The PDK used here is ASAP7 with modified .lib files: the timing, capacitance and power values were changed, while the .lef, .gds and wire RC files are unchanged. All results below are for the modified .lib, and differ from what the original PDK gives.

**src/rtl/seven_segment_loop_monitor.sv**
```systemverilog
// Receive-side checker for a one-hot rotating 7-segment bus: decodes the lit segment,
// locks onto the 0..6 rotation, and reports skips, glitches and stalls.
module seven_segment_loop_monitor #(
  parameter int unsigned LOCK_STEPS  = 3,
  parameter int unsigned STALL_LIMIT = 16,
  parameter int unsigned LOOP_W      = 8,
  parameter int unsigned ERR_W       = 8
) (
  input  logic              clk,
  input  logic              rst,
  input  logic [6:0]        segments_in,
  output logic [2:0]        position,
  output logic              position_valid,
  output logic              locked,
  output logic              seq_error,
  output logic              stalled,
  output logic [LOOP_W-1:0] loop_count,
  output logic [ERR_W-1:0]  error_count
);

  localparam int unsigned RunW = (LOCK_STEPS > 1) ? $clog2(LOCK_STEPS) : 1;
  localparam logic [RunW-1:0] LockLast = RunW'(LOCK_STEPS - 1);
  // hold_q counts repeats, so the STALL_LIMIT-th identical sample sees STALL_LIMIT-2
  localparam logic [7:0] HoldStall = 8'(STALL_LIMIT - 2);
  localparam logic [7:0] HoldMax   = 8'(STALL_LIMIT);

  typedef enum logic [0:0] {StHunt, StLocked} state_e;
  typedef enum logic [1:0] {StepNone, StepAdvance, StepHold, StepBad} step_e;

  state_e          state_q;
  logic [RunW-1:0] run_q;
  logic [7:0]      hold_q;
  logic [2:0]      prev_pos_q;
  logic            prev_valid_q;

  logic       onehot;
  logic [2:0] cur;
  logic [2:0] next_pos;
  logic       wrap;
  step_e      step;

  always_comb begin
    onehot = (segments_in != 7'd0) && ((segments_in & (segments_in - 7'd1)) == 7'd0);
    cur    = 3'd0;
    for (int i = 0; i < 7; i++) begin
      if (segments_in[i]) cur = 3'(i);
    end
  end

  always_comb begin
    next_pos = (prev_pos_q == 3'd6) ? 3'd0 : prev_pos_q + 3'd1;
    wrap     = (prev_pos_q == 3'd6);
    step     = StepNone;
    if (prev_valid_q) begin
      if (!onehot)               step = StepBad;
      else if (cur == next_pos)  step = StepAdvance;
      else if (cur == prev_pos_q) step = StepHold;
      else                       step = StepBad;
    end
  end

  always_ff @(posedge clk) begin
    if (rst) begin
      state_q        <= StHunt;
      run_q          <= '0;
      hold_q         <= '0;
      prev_pos_q     <= '0;
      prev_valid_q   <= 1'b0;
      position       <= '0;
      position_valid <= 1'b0;
      locked         <= 1'b0;
      seq_error      <= 1'b0;
      stalled        <= 1'b0;
      loop_count     <= '0;
      error_count    <= '0;
    end else begin
      seq_error      <= 1'b0;
      position_valid <= onehot;
      prev_valid_q   <= onehot;
      if (onehot) begin
        position   <= cur;
        prev_pos_q <= cur;
      end

      if (step == StepHold) begin
        if (hold_q != HoldMax) hold_q <= hold_q + 8'd1;
      end else begin
        hold_q <= '0;
      end

      if (step == StepAdvance) stalled <= 1'b0;

      unique case (state_q)
        StHunt: begin
          case (step)
            StepAdvance: begin
              if (run_q == LockLast) begin
                state_q <= StLocked;
                locked  <= 1'b1;
                run_q   <= '0;
              end else begin
                run_q <= run_q + 1'b1;
              end
            end
            StepBad: run_q <= '0;
            default: ;
          endcase
        end
        StLocked: begin
          if (step == StepAdvance && wrap) loop_count <= loop_count + 1'b1;
          if (step == StepBad || (step == StepHold && hold_q == HoldStall)) begin
            seq_error <= 1'b1;
            if (step == StepHold) stalled <= 1'b1;
            if (error_count != '1) error_count <= error_count + 1'b1;
            state_q <= StHunt;
            locked  <= 1'b0;
            run_q   <= '0;
          end
        end
        default: ;
      endcase
    end
  end

endmodule

```
**config.mk**
```make
export PLATFORM = asap7
export DESIGN_NAME = seven_segment_loop_monitor
export DESIGN_NICKNAME = d
export VERILOG_FILES = /design/src/rtl/seven_segment_loop_monitor.sv
export SDC_FILE = /design/constraint.sdc
export NUM_CORES = 1
export LEC_CHECK = 0
export ABC_AREA = 1
export BUFFER_PORTS_ARGS = -buffer_cell BUFx2_ASAP7_75t_R
export CORE_MARGIN = 1.5
export CORE_UTILIZATION = 55
export CORNER = TC
export DETAILED_ROUTE_END_ITERATION = 8
export PLACE_DENSITY = 0.9
export SLEW_MARGIN = 20
export SYNTH_ARGS = -nofsm -noshare
export SYNTH_HDL_FRONTEND = slang
export SYNTH_SLANG_ARGS = --single-unit
export TC_NLDM_LIB_FILES = /design/modified/asap7sc7p5t_AO_RVT_TT_nldm_211120.lib /design/modified/asap7sc7p5t_INVBUF_RVT_TT_nldm_220122.lib /design/modified/asap7sc7p5t_OA_RVT_TT_nldm_211120.lib /design/modified/asap7sc7p5t_SIMPLE_RVT_TT_nldm_211120.lib /design/modified/asap7sc7p5t_SEQ_RVT_TT_nldm_220123.lib
```
**constraint.sdc**
```tcl
# times in ps, capacitances in fF
create_clock -name clk -period 540 [get_ports clk]
set_input_delay 108 -clock clk [delete_from_list [all_inputs] [get_ports clk]]
set_output_delay 108 -clock clk [all_outputs]
set_load 10 [all_outputs]
```
**asap7_excerpts/config.mk**
```make
# From asap7/config.mk (excerpt)
# A value set with ?= is a default, which the design's own settings replace.
export DONT_USE_CELLS          = *x1p*_ASAP7* *xp*_ASAP7*
export DONT_USE_CELLS          += SDF* ICG*
export IO_PLACER_H             ?= M4
export IO_PLACER_V             ?= M5
export PLACE_DENSITY ?= 0.60
export MIN_ROUTING_LAYER       ?= M2
export MIN_CLK_ROUTING_LAYER   ?= M4
export MAX_ROUTING_LAYER       ?= M7
```
**asap7_excerpts/tech.lef**
```lef
# From asap7/lef/asap7_tech_1x_201209.lef (excerpt)
LAYER M2
  TYPE ROUTING ;
  DIRECTION HORIZONTAL ;
  WIDTH 0.018 ;
  PITCH 0.045 0.036 ;
END M2
LAYER M3
  TYPE ROUTING ;
  DIRECTION VERTICAL ;
  PITCH 0.036 ;
  WIDTH 0.018 ;
END M3
LAYER M4
  TYPE ROUTING ;
  DIRECTION HORIZONTAL ;
  PITCH 0.048 ;
  WIDTH 0.024 ;
END M4
LAYER M5
  TYPE ROUTING ;
  DIRECTION VERTICAL ;
  PITCH 0.048 ;
  WIDTH 0.024 ;
END M5
LAYER M6
  TYPE ROUTING ;
  DIRECTION HORIZONTAL ;
  PITCH 0.064 ;
  WIDTH 0.032 ;
END M6
LAYER M7
  TYPE ROUTING ;
  DIRECTION VERTICAL ;
  PITCH 0.064 ;
  WIDTH 0.032 ;
  TYPE ROUTING ;
  DIRECTION VERTICAL ;
END M7
# From asap7/lef/asap7sc7p5t_28_R_1x_220121a.lef (excerpt)
SITE asap7sc7p5t
  CLASS CORE ;
  SIZE 0.054 BY 0.270 ;
END asap7sc7p5t
```
**asap7_excerpts/setRC.tcl**
```tcl
# From asap7/setRC.tcl (excerpt)
# Resistance in kohm and capacitance in fF, per um of wire. Final timing uses extracted values instead.
set_layer_rc -layer M2 -resistance 4.62311E-02 -capacitance 1.84542E-01
set_layer_rc -layer M3 -resistance 3.63251E-02 -capacitance 1.53955E-01
set_layer_rc -layer M4 -resistance 2.03083E-02 -capacitance 1.89434E-01
set_layer_rc -layer M5 -resistance 1.93005E-02 -capacitance 1.71593E-01
set_layer_rc -layer M6 -resistance 1.18619E-02 -capacitance 1.76146E-01
set_layer_rc -layer M7 -resistance 1.25311E-02 -capacitance 1.47030E-01
set_wire_rc -signal -resistance 3.23151E-02 -capacitance 1.73323E-01
set_wire_rc -clock -resistance 5.13971E-02 -capacitance 1.44549E-01
```
**asap7_excerpts/modified/cells.lib**
```liberty
/* modified .lib: these are not the original PDK's values */
/* An excerpt, not the whole library; the values are the modified ones that the flow read. Cells:
   for some kinds of gate, the type with the most total area after synthesis of the first run. Some
   cells of the worst setup path after layout of the first run are included. Delay tables are given
   for some arcs of that path, cut to the rows and columns near its slews and loads. Of an arc's
   conditions, only those that set its delay on the path are kept. Further tables are examples, with
   their first few index points only. Units and nominal conditions, the same in each file, are given
   once. Everything else is left out. */
/* /design/modified/asap7sc7p5t_AO_RVT_TT_nldm_211120.lib (modified) */
library (asap7sc7p5t_AO_RVT_TT_nldm_211120) {
  delay_model : table_lookup;
  capacitive_load_unit (1,ff);
  leakage_power_unit : "1pW";
  time_unit : "1ps";
  voltage_unit : "1V";
  nom_voltage : 0.7;
  lu_table_template (delay_template_7x7_x1) {
    variable_1 : input_net_transition;
    variable_2 : total_output_net_capacitance;
  }
  power_lut_template (power_template_7x7_x1) {
    variable_1 : input_transition_time;
    variable_2 : total_output_net_capacitance;
  }
  cell (AOI21x1_ASAP7_75t_R) {
    area : 0.11664;
    leakage_power () {
      value : 247.57;
    }
    pin (Y) {
      direction : output;
      function : "(!A1 * !B) + (!A2 * !B)";
      timing () {
        related_pin : "B";
        timing_sense : negative_unate;
        timing_type : combinational;
        when : "(A1 * !A2)";
        cell_rise (delay_template_7x7_x1) {
          index_1 ("5, 10, 20");
          index_2 ("0.36, 0.72, 1.44");
          values ( \
            "10.8264, 12.6396, 16.1987", \
            "12.6748, 14.4575, 18.0812", \
            "16.0848, 18.3031, 22.0454" \
          );
        }
      }
      internal_power () {
        related_pin : "B";
        when : "(!A1 * !A2)";
        rise_power (power_template_7x7_x1) {
          index_1 ("5, 10");
          index_2 ("0.36, 0.72, 1.44");
          values ( \
            "0.131902, 0.133954, 0.136458", \
            "0.128914, 0.131467, 0.133776" \
          );
        }
      }
    }
    pin (A1) {
      direction : input;
      capacitance : 0.945642;
    }
    pin (A2) {
      direction : input;
      capacitance : 0.818796;
    }
    pin (B) {
      direction : input;
      capacitance : 0.964215;
    }
  }
}
/* /design/modified/asap7sc7p5t_INVBUF_RVT_TT_nldm_220122.lib (modified) */
library (asap7sc7p5t_INVBUF_RVT_TT_nldm_211120) {
  lu_table_template (delay_template_7x7_x1) {
    variable_1 : input_net_transition;
    variable_2 : total_output_net_capacitance;
  }
  power_lut_template (power_template_7x7_x1) {
    variable_1 : input_transition_time;
    variable_2 : total_output_net_capacitance;
  }
  cell (BUFx3_ASAP7_75t_R) {
    area : 0.08748;
    pin (Y) {
      direction : output;
      function : "A";
      timing () {
        related_pin : "A";
        timing_sense : positive_unate;
        timing_type : combinational;
        cell_rise (delay_template_7x7_x1) {
          index_1 ("5, 10, 20");
          index_2 ("11.52, 23.04, 46.08");
          values ( \
            "37.3002, 56.5159, 94.6656", \
            "39.5083, 58.7101, 96.884", \
            "43.4515, 62.6604, 100.838" \
          );
        }
      }
    }
    pin (A) {
      direction : input;
      capacitance : 0.635886;
    }
  }
  cell (BUFx6f_ASAP7_75t_R) {
    area : 0.1458;
    leakage_power () {
      value : 560.703;
    }
    pin (Y) {
      direction : output;
      function : "A";
    }
    pin (A) {
      direction : input;
      capacitance : 1.2149;
    }
  }
  cell (INVx1_ASAP7_75t_R) {
    area : 0.04374;
    leakage_power () {
      value : 52.182;
    }
    pin (Y) {
      direction : output;
      function : "!A";
      timing () {
        related_pin : "A";
        timing_sense : negative_unate;
        timing_type : combinational;
        cell_fall (delay_template_7x7_x1) {
          index_1 ("5, 10, 20");
          index_2 ("0.72, 1.44");
          values ( \
            "6.06523, 8.48018", \
            "7.79015, 10.2612", \
            "10.2072, 13.508" \
          );
        }
      }
      internal_power () {
        related_pin : "A";
        rise_power (power_template_7x7_x1) {
          index_1 ("5, 10, 20");
          index_2 ("0.72, 1.44");
          values ( \
            "0.108203, 0.111034", \
            "0.103451, 0.106122", \
            "0.101785, 0.103473" \
          );
        }
      }
    }
    pin (A) {
      direction : input;
      capacitance : 0.694319;
    }
  }
}
/* /design/modified/asap7sc7p5t_OA_RVT_TT_nldm_211120.lib (modified) */
library (asap7sc7p5t_OA_RVT_TT_nldm_211120) {
  lu_table_template (delay_template_7x7_x1) {
    variable_1 : input_net_transition;
    variable_2 : total_output_net_capacitance;
  }
  cell (OA21x2_ASAP7_75t_R) {
    area : 0.10206;
    leakage_power () {
      value : 263.177;
    }
    pin (Y) {
      direction : output;
      function : "(A1 * B) + (A2 * B)";
      timing () {
        related_pin : "A1";
        timing_sense : positive_unate;
        timing_type : combinational;
        cell_rise (delay_template_7x7_x1) {
          index_1 ("5, 10");
          index_2 ("1.44, 2.88, 5.76");
          values ( \
            "34.4972, 40.5288, 50.9976", \
            "36.9846, 43.0121, 53.4679" \
          );
        }
      }
    }
    pin (A1) {
      direction : input;
      capacitance : 0.637887;
    }
    pin (A2) {
      direction : input;
      capacitance : 0.672625;
    }
    pin (B) {
      direction : input;
      capacitance : 0.658552;
    }
  }
}
/* /design/modified/asap7sc7p5t_SIMPLE_RVT_TT_nldm_211120.lib (modified) */
library (asap7sc7p5t_SIMPLE_RVT_TT_nldm_211120) {
  lu_table_template (delay_template_7x7_x1) {
    variable_1 : input_net_transition;
    variable_2 : total_output_net_capacitance;
  }
  cell (AND2x2_ASAP7_75t_R) {
    area : 0.08748;
    leakage_power () {
      value : 274.108;
    }
    pin (Y) {
      direction : output;
      function : "(A * B)";
    }
    pin (A) {
      direction : input;
      capacitance : 0.608991;
    }
    pin (B) {
      direction : input;
      capacitance : 0.663166;
    }
  }
  cell (AND2x4_ASAP7_75t_R) {
    area : 0.1458;
    pin (Y) {
      direction : output;
      function : "(A * B)";
      timing () {
        related_pin : "B";
        timing_sense : positive_unate;
        timing_type : combinational;
        cell_fall (delay_template_7x7_x1) {
          index_1 ("10, 20, 40");
          index_2 ("2.88, 5.76");
          values ( \
            "20.5517, 23.7091", \
            "24.2929, 27.4434", \
            "30.808, 34.0239" \
          );
        }
      }
    }
    pin (A) {
      direction : input;
      capacitance : 1.28875;
    }
    pin (B) {
      direction : input;
      capacitance : 1.24289;
    }
  }
  cell (NOR2x1_ASAP7_75t_R) {
    area : 0.08748;
    leakage_power () {
      value : 137.866;
    }
    pin (Y) {
      direction : output;
      function : "(!A * !B)";
      timing () {
        related_pin : "A";
        timing_sense : negative_unate;
        timing_type : combinational;
        cell_rise (delay_template_7x7_x1) {
          index_1 ("5, 10, 20");
          index_2 ("0.72, 1.44");
          values ( \
            "16.5231, 21.5181", \
            "19.2, 24.2344", \
            "23.4502, 29.0521" \
          );
        }
      }
    }
    pin (A) {
      direction : input;
      capacitance : 1.01137;
    }
    pin (B) {
      direction : input;
      capacitance : 1.02735;
    }
  }
  cell (XOR2x2_ASAP7_75t_R) {
    area : 0.16038;
    leakage_power () {
      value : 253.653;
    }
    pin (Y) {
      direction : output;
      function : "(A * !B) + (!A * B)";
      timing () {
        related_pin : "A";
        timing_sense : positive_unate;
        timing_type : combinational;
        when : "!B";
        cell_fall (delay_template_7x7_x1) {
          index_1 ("20, 40");
          index_2 ("1.44, 2.88, 5.76");
          values ( \
            "40.2994, 45.032, 52.776", \
            "48.8489, 53.5842, 61.3483" \
          );
        }
      }
    }
    pin (A) {
      direction : input;
      capacitance : 0.84717;
    }
    pin (B) {
      direction : input;
      capacitance : 0.894269;
    }
  }
}
/* /design/modified/asap7sc7p5t_SEQ_RVT_TT_nldm_220123.lib (modified) */
library (asap7sc7p5t_SEQ_RVT_TT_nldm_220123) {
  lu_table_template (delay_template_7x7) {
    variable_1 : input_net_transition;
    variable_2 : total_output_net_capacitance;
  }
  power_lut_template (passive_power_template_7x1) {
    variable_1 : input_transition_time;
  }
  cell (DFFHQNx1_ASAP7_75t_R) {
    area : 0.2916;
    leakage_power () {
      value : 314.74;
    }
    pin (QN) {
      direction : output;
      function : "IQN";
      timing () {
        related_pin : "CLK";
        timing_sense : non_unate;
        timing_type : rising_edge;
        cell_rise (delay_template_7x7) {
          index_1 ("40, 80");
          index_2 ("5.76, 11.52, 23.04");
          values ( \
            "113.421, 145.583, 207.648", \
            "123.536, 155.69, 217.759" \
          );
        }
      }
    }
    pin (CLK) {
      direction : input;
      capacitance : 0.583925;
      internal_power () {
        when : "(!D * !QN)";
        fall_power (passive_power_template_7x1) {
          index_1 ("5, 10");
          values ( \
            "0.395948, 0.393579" \
          );
        }
      }
    }
    pin (D) {
      direction : input;
      capacitance : 0.687351;
    }
    ff (IQN,IQNN) {
      clocked_on : "CLK";
      next_state : "!D";
    }
  }
}
```
(results with the modified .lib)
Word-level counts from Yosys, hierarchy flattened
Cells that the tools add are included.
Storage, ports and cells
  output and inout port bits: 23
  input port bits: 9
  word-level logic and storage cells: 73
  flip-flop bits (word level): 34
Cells by class
  reductions and logical operators: 12
  bitwise operators: 3
  $add $sub $neg: 6
  muxes and demuxes: 28
  eq/ne operators: 14
Operators with widths (count)
  adder 8 x 1 -> 8 bit, second input constant: 3
  2-to-1 mux 3 bit: 6
  2-to-1 mux 1 bit: 13
  2-to-1 mux 2 bit: 5
  == test 8 x 4 -> 1 bit, second input constant: 1
  != test 8 x 5 -> 1 bit, second input constant: 1
  != test 8 bit, second input constant: 1
  case mux 2 bit (2 select lines): 2
  bitwise AND 7 bit: 1
  zero test 7 bit: 1
  nonzero test 7 bit: 1
  subtractor 7 x 1 -> 7 bit, second input constant: 1
  == test 2 bit, second input constant: 3
  == test 3 bit: 2
  AND reduction 3 bit: 2
  != test 2 bit, second input constant: 2
  case mux 1 bit (2 select lines): 2
  AND reduction 2 bit: 2
  OR reduction 2 bit: 2
  adder 3 x 1 -> 3 bit, second input constant: 1
  == test 3 bit, second input constant: 1
  logical AND 1 bit: 3
  != test 3 bit, second input constant: 1
  adder 2 x 1 -> 2 bit, second input constant: 1
  4 further kinds: 5

Depth between registers and ports, before layout
Gate-level depths: netlist of the first run.
  depth in word-level cells: 16
  depth in mapped cells: 14
  gate-level depth less buffers: 14

Worst setup path after synthesis of the first run
Ideal clock, no wire load.
  path type: flip-flop to flip-flop
  start point: reg prev_pos_q[0]
  end point: reg run_q[0]
  arrival time: 429.1 ps
  period minus slack after synthesis: 454.1 ps
  setup slack: 85.9 ps
  setup time: 25.0 ps
  cell stages (with the launch flop): 13
  data required time: 515.0 ps
  buffers on the path: 1
  cells stage by stage: DFFHQNx1 -> INVx3 -> AND2x4 -> INVx2 -> AOI21x1 -> XOR2x2 -> AND2x4 -> AO31x2 -> AOI21x1 -> BUFx6f -> AOI21x1 -> AOI21x1 -> AND2x2
Between the ends
  longest elaborated chain between the ends: 11
  elaborated cells between the ends (all ways): 19
  classes of those cells: add/sub: 1; eq/ne: 8; mux: 7; reduce/logical: 3
RTL lines
  start: declaration: RTL line 33  | logic [2:0] prev_pos_q;
  start signal: assignment: RTL line 82  | prev_pos_q <= cur;
  adder 3 x 1 -> 3 bit or == test 3 bit (tied branches): RTL line 51  | next_pos = (prev_pos_q == 3'd6) ? 3'd0 : prev_pos_q + 3'd1;
  2-to-1 mux 3 bit: RTL line 51
  == test 3 bit: RTL line 56  | else if (cur == next_pos) step = StepAdvance;
  2-to-1 mux 2 bit (*): RTL line 56
  2-to-1 mux 2 bit (*): RTL line 55  | if (!onehot) step = StepBad;
  2-to-1 mux 2 bit (*): RTL line 54  | if (prev_valid_q) begin
  == test 2 bit: RTL line 111  | if (step == StepBad || (step == StepHold && hold_q == HoldStall)) begin
  logical AND 1 bit: RTL line 111
  logical OR 1 bit: RTL line 111
  != test 2 x 1 -> 1 bit (no source line)
  AND reduction 2 bit (no source line)
  end signal: assignment: RTL line 102  | run_q <= run_q + 1'b1;
  end: declaration: RTL line 31  | logic [RunW-1:0] run_q;
Every way passes the cells marked *; elsewhere a longest branch is shown, timed or not.
A chain may end at the register's enable or synchronous reset.

Worst setup path after layout of the first run
  start point: reg prev_pos_q[1]
  end point: reg error_count[3]
Between the ends
  longest elaborated chain between the ends: 10
  elaborated cells between the ends (all ways): 14
  classes of those cells: add/sub: 1; eq/ne: 5; mux: 5; reduce/logical: 3
RTL lines
  adder 3 x 1 -> 3 bit or == test 3 bit (tied branches): RTL line 51
  2-to-1 mux 3 bit: RTL line 51
  == test 3 bit: RTL line 56
  2-to-1 mux 2 bit (*): RTL line 56
  2-to-1 mux 2 bit (*): RTL line 55
  2-to-1 mux 2 bit (*): RTL line 54
  == test 2 bit: RTL line 111
  logical AND 1 bit: RTL line 111
  logical OR 1 bit (*): RTL line 111
  AND reduction 3 bit (no source line) (*)
  end signal: assignment: RTL line 114  | if (error_count != '1) error_count <= error_count + 1'b1;
  end: declaration: RTL line 18  | output logic [ERR_W-1:0] error_count
Marked as above.

The excerpt's cells in the synthesized netlist of the first run
Instances and area
  DFFHQNx1: count 34, total area 9.914 um^2
  AOI21x1: count 37, total area 4.316 um^2
  INVx1: count 75, total area 3.280 um^2
  XOR2x2: count 18, total area 2.887 um^2
  AND2x2: count 31, total area 2.712 um^2
  AND2x4: count 5, total area 0.729 um^2
  NOR2x1: count 7, total area 0.612 um^2
  OA21x2: count 6, total area 0.612 um^2
  BUFx6f: count 2, total area 0.292 um^2
  BUFx3: count 1, total area 0.087 um^2
  other types (14): count 82, total area 8.952 um^2
  total: count 298, total area 34.394 um^2

Slew, load and delay along the final worst setup path of the first run
Extracted parasitics: loads include the wires, and delays are computed at the effective capacitance, not at the whole load.
Start of the path
  path type: flip-flop to flip-flop
  clock arrival at the launching flip-flop: 68.2 ps
Arcs
  DFFHQNx1: pins CLK to QN, edge in and out rise to rise, input wire delay 0.0 ps, input transition 44.6 ps, fanout 6, load 8.65 fF, arc delay 130.4 ps, output arrival 198.5 ps
  INVx6: pins A to Y, edge in and out rise to fall, input wire delay 0.8 ps, input transition 119.9 ps, fanout 3, load 3.23 fF, arc delay 18.0 ps, output arrival 217.3 ps
  AND2x4: pins B to Y, edge in and out fall to fall, input wire delay 0.2 ps, input transition 22.9 ps, fanout 1, load 1.42 fF, arc delay 23.6 ps, output arrival 241.1 ps
  INVx2: pins A to Y, edge in and out fall to rise, input wire delay 0.1 ps, input transition 7.9 ps, fanout 1, load 0.86 fF, arc delay 6.4 ps, output arrival 247.6 ps
  AOI21x1: pins A2 to Y, edge in and out rise to fall, input wire delay 0.0 ps, input transition 6.2 ps, fanout 1, load 0.95 fF, arc delay 10.8 ps, output arrival 258.4 ps
  XOR2x2: pins A to Y, edge in and out fall to fall, input wire delay 0.1 ps, input transition 28.5 ps, fanout 1, load 1.52 fF, arc delay 44.1 ps, output arrival 302.6 ps
  AND2x4: pins B to Y, edge in and out fall to fall, input wire delay 0.2 ps, input transition 16.1 ps, fanout 2, load 1.81 fF, arc delay 21.6 ps, output arrival 324.5 ps
  AO31x2: pins A3 to Y, edge in and out fall to fall, input wire delay 0.1 ps, input transition 8.2 ps, fanout 3, load 2.68 fF, arc delay 29.2 ps, output arrival 353.8 ps
  AOI21x1: pins B to Y, edge in and out fall to rise, input wire delay 0.2 ps, input transition 17.8 ps, fanout 1, load 0.69 fF, arc delay 17.3 ps, output arrival 371.3 ps
  BUFx3: pins A to Y, edge in and out rise to rise, input wire delay 0.0 ps, input transition 18.9 ps, fanout 18, load 17.76 fF, arc delay 51.7 ps, output arrival 423.0 ps
  AND4x1: pins A to Y, edge in and out rise to rise, input wire delay 3.3 ps, input transition 75.1 ps, fanout 1, load 0.91 fF, arc delay 44.0 ps, output arrival 470.3 ps
  INVx1: pins A to Y, edge in and out rise to fall, input wire delay 0.1 ps, input transition 18.4 ps, fanout 1, load 1.17 fF, arc delay 11.7 ps, output arrival 482.2 ps
  AOI21x1: pins A2 to Y, edge in and out fall to rise, input wire delay 0.2 ps, input transition 12.8 ps, fanout 1, load 0.85 fF, arc delay 15.8 ps, output arrival 498.1 ps
End of the path
  arrival time: 498.2 ps
  data required time: 589.6 ps
  setup slack: 91.4 ps

(results with the modified .lib)
==> metrics, run 1 <==
outcome=completed; cell leakage power=58.16 nW; Mapped Cells=298; Final ANT Viol Nets=0; Finished Layout Cells=387; RSZ-0062 raised after global routing=false; clock sink count=34; first-pass GRT wire length=904 um; worst hold path class=reg -> reg; FMAX=2229 MHz; FP Rows=28; Clock Tree Buf Depth=2; area of the multi-input gates=19.71 um^2; Starting Density=57.71%; post-synth top area cell=DFFHQNx1; # IOs=32; CP Capture Type=flip-flop; hold_buf cts=0; post-synthesis cell area=34.39 um^2; CP Launch Type=flip-flop; CTS Buf Count=5; predominant post-synthesis flop cell=DFFHQNx1; setup bufs post-CTS=0; Layout fillers=305; crit share post-route=83.07%; IO Port Bufs=31; area of the die=119.0 um^2; Worst-path clk slew=46 ps; drt via density=5.850; CTS tree=done; Final Hold Fails=0; post-layout util=64.73%; die height=10.91 um; Setup WS post-layout=91.40 ps; Pwr Density=2930 mW/mm^2; worst r2r dst=error_count[3]; Critical Path Sink=error_count[3]; fin crit period=448.6 ps; Worst Path Required=590 ps; dpl ws=61.84 ps; n_diodes=0; largest net degree at the start of global routing=22; share of cells above drive strength 1=37.76%; chip width=10.91 um; yosys synthesis warning count=1; CP Max Fanout=18; sequential element share of the synthesized area=28.83%; most common cell in the netlist=INVx1; vias=2264; max cap viols=0; Worst Skew=6.807 ps; #FFs+latches synth=34; synth cell count leaders=75 x INVx1, 37 x AOI21x1, 34 x DFFHQNx1, 31 x AND2x2, 30 x AND3x1; count of cell types in the netlist=24; post-CTS sizing=0; DPL Wire Length=427.9 um; area growth from synthesis to layout=12.17%; worst reg2reg startpoint=prev_pos_q[1]; Critical Path Start=prev_pos_q[1]; Mapped Nets=307; final setup TNS=0 ps; R2R depth=12; Core Region=59.60 um^2; GPL Wtd Cong=0.5229; critical path data arrival time=498 ps; Final Max Slew Viols=0; Avg Synthesized Cell Area=0.1154 um^2; # setup viols final=0; vias in the first global route=2226; nets@finish=340; Max-slew headroom=55.54%; peak supply drop=954.9 uV; all-layer global routing usage=5.653%; area taken by flip-flops and latches=9.914 um^2; Area contributors post-synth=DFFHQNx1 29%, AOI21x1 13%, INVx1 9.5%, XOR2x2 8.4%, AND2x2 7.9%; WS Path Type=reg -> reg; Design Power=113.1 uW; fraction of registers with async set/reset=0%; clk root buf=BUFx2; Routed wire per std cell=1.364 um; Total Wirelength=528 um; Worst R2R Setup Slack=91 ps; H-tree depth=2; Overflow after GRT=0; Inst Count DP=380; Initial DRC Count=18; # DRC=0; clock latency on the worst-skew pair=70 ps; drt first pass iters=3; share of the synthesized area in the top cell type=28.83%; worst-margin pin slew=142.3 ps
-- power by group --
| part | switching (mW) | total (mW) | leakage (nW) | internal (mW) |
|---|---|---|---|---|
| Sequential | 0.000511 | 0.0517 | 10.2 | 0.0511 |
| Clock | 0.0290 | 0.0500 | 1.45 | 0.0211 |
| Combinational | 0.00752 | 0.0114 | 46.5 | 0.00381 |
-- cells by family after synthesis --
logic type / share of synthesized area (%)
buffers and inverters: 13.86
and+or+nand+nor: 23.78
AOI/OAI and AO/OA: 24.67
DFF: 28.83
xor gates and xnor gates: 8.860
-- flip-flops by register name (all words and copies together) (netlist names) --
name	count
run_q	2
prev_valid_q	1
loop_count	8
prev_pos_q	3
stalled	1
hold_q	8
state_q	1
seq_error	1
locked	1
error_count	8
-- area by class of cell --
type | count | area share, %
inverter | 87 | 10.51
clock buffer | 7 | 2.154
sequential | 34 | 25.70
tap | 56 | 4.233
multi-input combinational | 170 | 51.10
timing repair buffer | 33 | 6.311
-- cell usage in the layout (no fill, tap or decap), types with 5 or more instances in the layout --
cell type,Yosys,layout
AO21x1,10,10
AO31x2,10,10
INVx2,10,10
AND4x1,9,9
AND3x1,30,30
DFFHQNx1,34,34
AOI21x1,37,37
OA21x2,6,6
INVx1,75,75
AND2x4,5,5
BUFx2,3,36
NOR2x1,7,7
XOR2x2,18,18
AND2x2,31,31
-- layer usage --
layer,vias up,global-route usage (%),wire (um)
M1,996,-,-
M6,0,0,0
M3,85,12.01,274
M2,1161,11.33,205
M5,0,2.369,18
M7,-,0,0
M4,22,1.529,30
-- how the worst min path moves through the flow --
stage | start | endpoint | slack, ps | cells past startpoint
floorplan | loop_count[1] | loop_count[1] | 70 | 1
global placement | loop_count[1] | loop_count[1] | 73 | 1
detailed placement | loop_count[1] | loop_count[1] | 73 | 1
CTS | loop_count[1] | loop_count[1] | 72 | 1
global route | error_count[7] | error_count[7] | 76 | 1
finish | loop_count[1] | loop_count[1] | 72 | 1
-- worst max-delay path: stages (launching register included) --
cell      delay [ps]
DFFHQNx1         130
INVx6             18
AND2x4            24
INVx2              6
AOI21x1           11
XOR2x2            44
AND2x4            22
AO31x2            29
AOI21x1           17
BUFx3             52
AND4x1            44
INVx1             12
AOI21x1           16
-- metrics by stage --
stage          cell area, um^2  hold slack, ps
5_1_grt                  38.58           75.52
6_report                 38.58           71.51
3_5_place_dp             37.75           73.47
4_1_cts                  38.58           72.04
2_1_floorplan            34.39           70.43
3_3_place_gp             37.75           72.73
(Power assumes the default switching activity.)
==> run 2, diff against run 1 <==
==> constraint.sdc (replaced) <==
# times in ps, capacitances in fF
create_clock -name clk -period 445 [get_ports clk]
set_input_delay 89 -clock clk [delete_from_list [all_inputs] [get_ports clk]]
set_output_delay 89 -clock clk [all_outputs]
set_load 10 [all_outputs]
(results with the modified .lib)
==> run 2 against run 1 <==
Hold slack got worse by 13 ps. Count of clock-buffer cells in the layout rose by 1. Via count rose by 3.0%. Setup slack got worse by 76 ps. Non-clock buffer count rose by 4. Sequential cell count did not move. Register-to-register slack got worse by 76 ps. Final cell count rose by 1.3%.
==> metrics, run 2 (same netlist as run 1, synthesis figures left out) <==
clk root buf=BUFx2; crit share post-route=96.57% (+14 points); critical path depth=12 (unchanged); most frequent cells in the layout=75 x INVx1, 37 x AOI21x1, 36 x BUFx2, 33 x DFFHQNx1, 31 x AND2x2; die height=10.91 um (unchanged); Max-slew headroom=61.84% (+6.3 points); max cap viols=0 (unchanged); Routed wire per std cell=1.380 um (+1.2%); CTS Buf Count=5 (unchanged); Largest regs=error_count x8, hold_q x8, loop_count x8; Core Region=59.60 um^2 (unchanged); most frequent CP cell=AOI21x1; area of placed instances=38.16 um^2 (+1.1%); area of the die=119.0 um^2 (unchanged); hold_buf cts=0 (unchanged); # IOs=32 (unchanged); outcome=completed; Clock power frac=43.4% (-0.8 points); # setup viols final=0 (unchanged); vias in the first global route=2286 (+2.7%); M4 WL=37 um (+23%); Final ANT Viol Nets=0 (unchanged); buffer and inverter count on the worst path=4 (unchanged); Crit-path slowest cell=DFFHQNx2; peak supply drop=812.1 uV (-15%); critical path data arrival time=479 ps (-19 ps); n_diodes=0 (unchanged); slowest stage delay, CP=116 ps (-14 ps); R2R depth=12 (unchanged); M2 Wirelength=206 um (+0.49%); Clock Tree Buf Depth=2 (unchanged); WS Path Type=reg -> reg; M3 wire len=281 um (+2.6%); Inst Count DP=384 (+1.1%); Final Max Slew Viols=0 (unchanged); share of cells above drive strength 1=38.99% (+1.2 points); FP Rows=28 (unchanged); Worst Path Required=494 ps (-95 ps); CP Launch Type=flip-flop; Starting Density=57.71% (unchanged); H-tree depth=2 (unchanged); Critical Path Start=prev_pos_q[0]; Final Hold Fails=0 (unchanged); Overflow after GRT=0 (unchanged); dpl ws=0.7397 ps (-61.10 ps); worst r2r dst=error_count[2]; Net Sw Frac=33.86% (+1.1 points); CP Capture Type=flip-flop; worst-margin pin slew=122.1 ps (-20.18 ps); crit path cell chain=INVx3, AND2x4, INVx2, AOI21x1, XOR2x2, AND2x4, AO31x2, AOI21x1, BUFx6f, AND4x1, INVx1, AOI21x1; Sw Pwr=46.03 uW (+24%); Design Power=136.0 uW (+20%); Initial DRC Count=31 (+13); commonest non-fill, non-tap cell in the layout=INVx1; Worst path top cell family by delay=flip-flops; # DRC=0 (unchanged); all-layer global routing usage=5.801% (+0.15 points); clock latency on the worst-skew pair=70 ps (about the same); drt first pass iters=4 (+1); first-pass GRT wire length=941 um (+4.1%); chip width=10.91 um (unchanged); combinational share of power=10.5% (+0.4 points); DPL Wire Length=434.9 um (+1.6%); GPL Wtd Cong=0.5189 (-0.76%); Internal Power=89.87 uW (+18%); CP Max Fanout=17 (-1); CTS tree=done; fin crit period=429.8 ps (-18.84 ps); fin area=38.97 um^2 (+1.0%); drt via density=5.952 (+1.7%); vias=2333 (+3.0%); worst hold path class=in -> reg; RSZ-0062 raised after global routing=false; Finished Layout Cells=392 (+1.3%); Pwr Density=3488 mW/mm^2 (+19%); nets@finish=344 (+1.2%); Worst R2R Setup Slack=15 ps (-76 ps); Setup WS post-layout=15.24 ps (-76.16 ps); worst reg2reg startpoint=prev_pos_q[0]; Critical Path Sink=error_count[2]; cell leakage power=59.18 nW (+1.8%); Total Wirelength=541 um (+2.5%); clock sink count=34 (unchanged); Final Hold Slack=58.36 ps (-13.16 ps); post-layout util=65.39% (+0.66 points); IO Port Bufs=31 (unchanged); Worst Skew=6.169 ps (-0.6384 ps); Worst-path clk slew=49 ps (+2 ps); FMAX=2327 MHz (+4.4%); largest net degree at the start of global routing=21 (-4.5%); area growth from synthesis to layout=13.31%; final setup TNS=0 ps (unchanged); Flop pwr share=46.1% (+0.4 points)
[run 2: changes by cell type in the layout (fill, tap and decap cells not counted)]
cell / before / now
BUFx6f: 1 / 4
DFFHQNx2: 0 / 1
DFFHQNx1: 34 / 33
BUFx3: 2 / 5
BUFx16f: 1 / 0
[run 2: final cells by class]
cell class              instances  area (um^2)
fillers                       302        20.63
multi-input cells             170        19.71
inverters                      87        4.053
repair buffers                 37        2.843
clock buffers                   8       0.8019
well taps                      56        1.633
flip-flops and latches         34        9.929
[run 2: worst min-delay path by stage]
| stage | startpoint | endpoint | slack [ps] | depth (start not counted) |
|---|---|---|---|---|
| after floorplan | loop_count[1] | loop_count[1] | 70 | 1 |
| after global placement | loop_count[1] | loop_count[1] | 72 | 1 |
| after detailed placement | error_count[7] | error_count[7] | 74 | 1 |
| after CTS | rst | loop_count[0] | 56 | 3 |
| after global routing | rst | prev_valid_q | 59 | 3 |
| final | rst | prev_valid_q | 58 | 3 |
[run 2: power groups by stage]
stage          Combinational, mW  Sequential [mW]  Clock [mW]
6_report                  0.0143           0.0626      0.0590
5_1_grt                   0.0152           0.0626      0.0618
4_1_cts                   0.0144           0.0626      0.0591
3_5_place_dp              0.0144           0.0655           0
3_3_place_gp              0.0142           0.0655           0
2_1_floorplan             0.0115           0.0654           0
[run 2: timing repair]
action,4_1_cts,5_1_grt
endpoints found under the setup margin,0,1
setup buffers,0,0
resized for setup,0,1
[run 2: per-layer routing]
metal,share of wire (%),up-vias,global-route usage (%)
M7,0,-,0
M3,52,80,12.85
M2,38,1224,11.27
M4,6.8,24,1.795
M1,-,1005,-
M6,0,0,0
M5,3.1,0,1.922
[run 2: worst register-to-register path, delay by kind of cell, from the launching register on]
kind,cells,stage delay (ps)
AOI/OAI and AO/OA,4,85
xor gates and xnor gates,1,41
buffers and inverters,4,81
DFF,1,116
and+or+nand+nor,3,85
==> run 3, diff against run 2 <==
--- a/config.mk
+++ b/config.mk
@@ -8,10 +8,10 @@
 export ABC_AREA = 1
 export BUFFER_PORTS_ARGS = -buffer_cell BUFx2_ASAP7_75t_R
 export CORE_MARGIN = 1.5
-export CORE_UTILIZATION = 55
+export CORE_UTILIZATION = 40
 export CORNER = TC
 export DETAILED_ROUTE_END_ITERATION = 8
-export PLACE_DENSITY = 0.9
+export PLACE_DENSITY = 0.72
 export SLEW_MARGIN = 20
 export SYNTH_ARGS = -nofsm -noshare
 export SYNTH_HDL_FRONTEND = slang
(results with the modified .lib)
==> run 3 against run 2 <==
Core utilization decreased by 18 points. Global-route usage decreased by 1.3 points. Critical path depth unchanged. Via count decreased by 2.9%. Setup slack improved by 6.4 ps. Die area increased by 27%. Count of clock-buffer cells in the layout decreased by 1. Hold slack improved by 3.7 ps. Critical path type unchanged. Critical endpoint unchanged. Largest power group unchanged. Highest routed layer unchanged.
==> metrics, run 3 (same netlist as run 1, synthesis figures left out) <==
DPL Wire Length=418.4 um (-3.8%); chip width=12.27 um (+13%); critical path data arrival time=472 ps (-7 ps); area growth from synthesis to layout=13.78%; commonest non-fill, non-tap cell in the layout=INVx1; share of cells above drive strength 1=38.69% (-0.30 points); hold_buf cts=0 (unchanged); peak supply drop=1033 uV (+27%); CTS Buf Count=5 (unchanged); GPL Wtd Cong=0.5153 (-0.69%); cell leakage power=58.79 nW (-0.66%); Final ANT Viol Nets=0 (unchanged); Worst Path Required=493 ps (about the same); first-pass GRT wire length=922 um (-2.0%); FMAX=2362 MHz (+1.5%); vias=2265 (-2.9%); clock latency on the worst-skew pair=69 ps (about the same); vias in the first global route=2214 (-3.1%); Initial DRC Count=37 (+19%); WHS Path Cells=3 (unchanged); worst r2r dst=error_count[2]; Core Region=82.27 um^2 (+38%); Design Power=129.9 uW (-4.5%); # IOs=32 (unchanged); Worst Skew=5.649 ps (-0.5194 ps); WS Path Type=reg -> reg; dpl ws=0.3245 ps (-0.4152 ps); area of the die=150.6 um^2 (+27%); area of the multi-input gates=19.71 um^2 (unchanged); post-CTS sizing=0 (unchanged); worst-margin pin slew=120.3 ps (-1.798 ps); die height=12.27 um (+13%); drt first pass iters=4 (unchanged); crit share post-route=95.14% (-1.4 points); Total Wirelength=519 um (-4.1%); Worst R2R Setup Slack=22 ps (+6 ps); drt via density=5.634 (-5.3%); Final Max Slew Viols=0 (unchanged); largest net degree at the start of global routing=21 (unchanged); Final Hold Fails=0 (unchanged); R2R depth=12 (unchanged); CTS tree=done; fin crit period=423.4 ps (-6.388 ps); Setup WS post-layout=21.63 ps (+6.388 ps); worst hold start=rst; Max-slew headroom=62.40% (+0.56 points); clock sink count=34 (unchanged); Clock Tree Buf Depth=2 (unchanged); clk root buf=BUFx2; Overflow after GRT=0 (unchanged); # setup viols final=0 (unchanged); n_diodes=0 (unchanged); H-tree depth=2 (unchanged); setup bufs post-CTS=0 (unchanged); Worst-path clk slew=46 ps (-2 ps); nets@finish=344 (unchanged); Largest regs=error_count x8, hold_q x8, loop_count x8; CP Max Fanout=18 (+1); max cap viols=0 (unchanged); FP Rows=33 (+18%); area taken by flip-flops and latches=9.914 um^2 (-0.15%); # DRC=0 (unchanged); Pwr Density=3319 mW/mm^2 (-4.9%); Starting Density=41.80% (-16 points); IO Port Bufs=31 (unchanged); Routed wire per std cell=1.291 um (-6.5%); CP Launch Type=flip-flop; worst reg2reg startpoint=prev_pos_q[0]; RSZ-0062 raised after global routing=false; all-layer global routing usage=4.506% (-1.3 points); Hold Crit Endpoint=prev_valid_q; CP Capture Type=flip-flop; outcome=completed; Layout fillers=464 (+54%); worst hold path class=in -> reg; most frequent cells in the layout=75 x INVx1, 37 x AOI21x1, 36 x BUFx2, 34 x DFFHQNx1, 31 x AND2x2
==> run 3: per-stage QoR <==
step	setup TNS [ps]	hold WS, ps	utilization (%)	instance area (um^2)	instances
3_3_place_gp	0	72.35	46.73	38.45	394
2_1_floorplan	-15.62	70.43	-	34.39	298
5_1_grt	0	60.23	47.56	39.13	402
4_1_cts	0	60.52	47.56	39.13	402
3_5_place_dp	0	72.85	46.73	38.45	394
6_report	0	62.04	47.56	39.13	402
==> run 3: power breakdown <==
part	switching, mW	total [mW]	internal [mW]
combinational	0.00928	0.0143	0.00496
clock	0.0354	0.0530	0.0176
sequential	0.000530	0.0626	0.0620
total	0.0452	0.130	0.0846
==> run 3: critical path, cell delays in order, from the launching register on <==
cell and delay (ps):
DFFHQNx1 113, INVx3 25, AND2x4 25, INVx2 6, AOI21x1 15, XOR2x2 41
AND2x4 22, AO31x2 29, AOI21x1 20, BUFx6f 37, AND4x1 38, INVx1 10
AOI21x1 15
==> run 3: cell type report <==
cell class                 instances  share of cell area [%]
inverter                          87                   10.36
timing repair buffer              37                   7.265
clock inverter                     1                  0.1863
tap                               66                   4.918
sequential                        34                   25.34
multi-input combinational        170                   50.37
clock buffer                       7                   1.565
==> run 3: worst max path at each step <==
stage / startpoint / endpoint / slack [ps] / depth (start not counted)
global placement: segments_in[3] / loop_count[1] / 4 / 14
finish: prev_pos_q[0] / error_count[2] / 22 / 12
detailed placement: segments_in[3] / loop_count[1] / 0.3 / 14
floorplan: prev_pos_q[0] / run_q[0] / -8 / 12
global route: prev_pos_q[0] / error_count[3] / 6 / 12
CTS: prev_pos_q[0] / error_count[3] / 23 / 12
==> run 3: metal layers <==
layer | global-route usage, % | wire length [um]
M5 | 1.525 | 20
M4 | 1.693 | 36
M6 | 0 | 0
M2 | 9.626 | 212
M3 | 9.047 | 250
M7 | 0 | 0
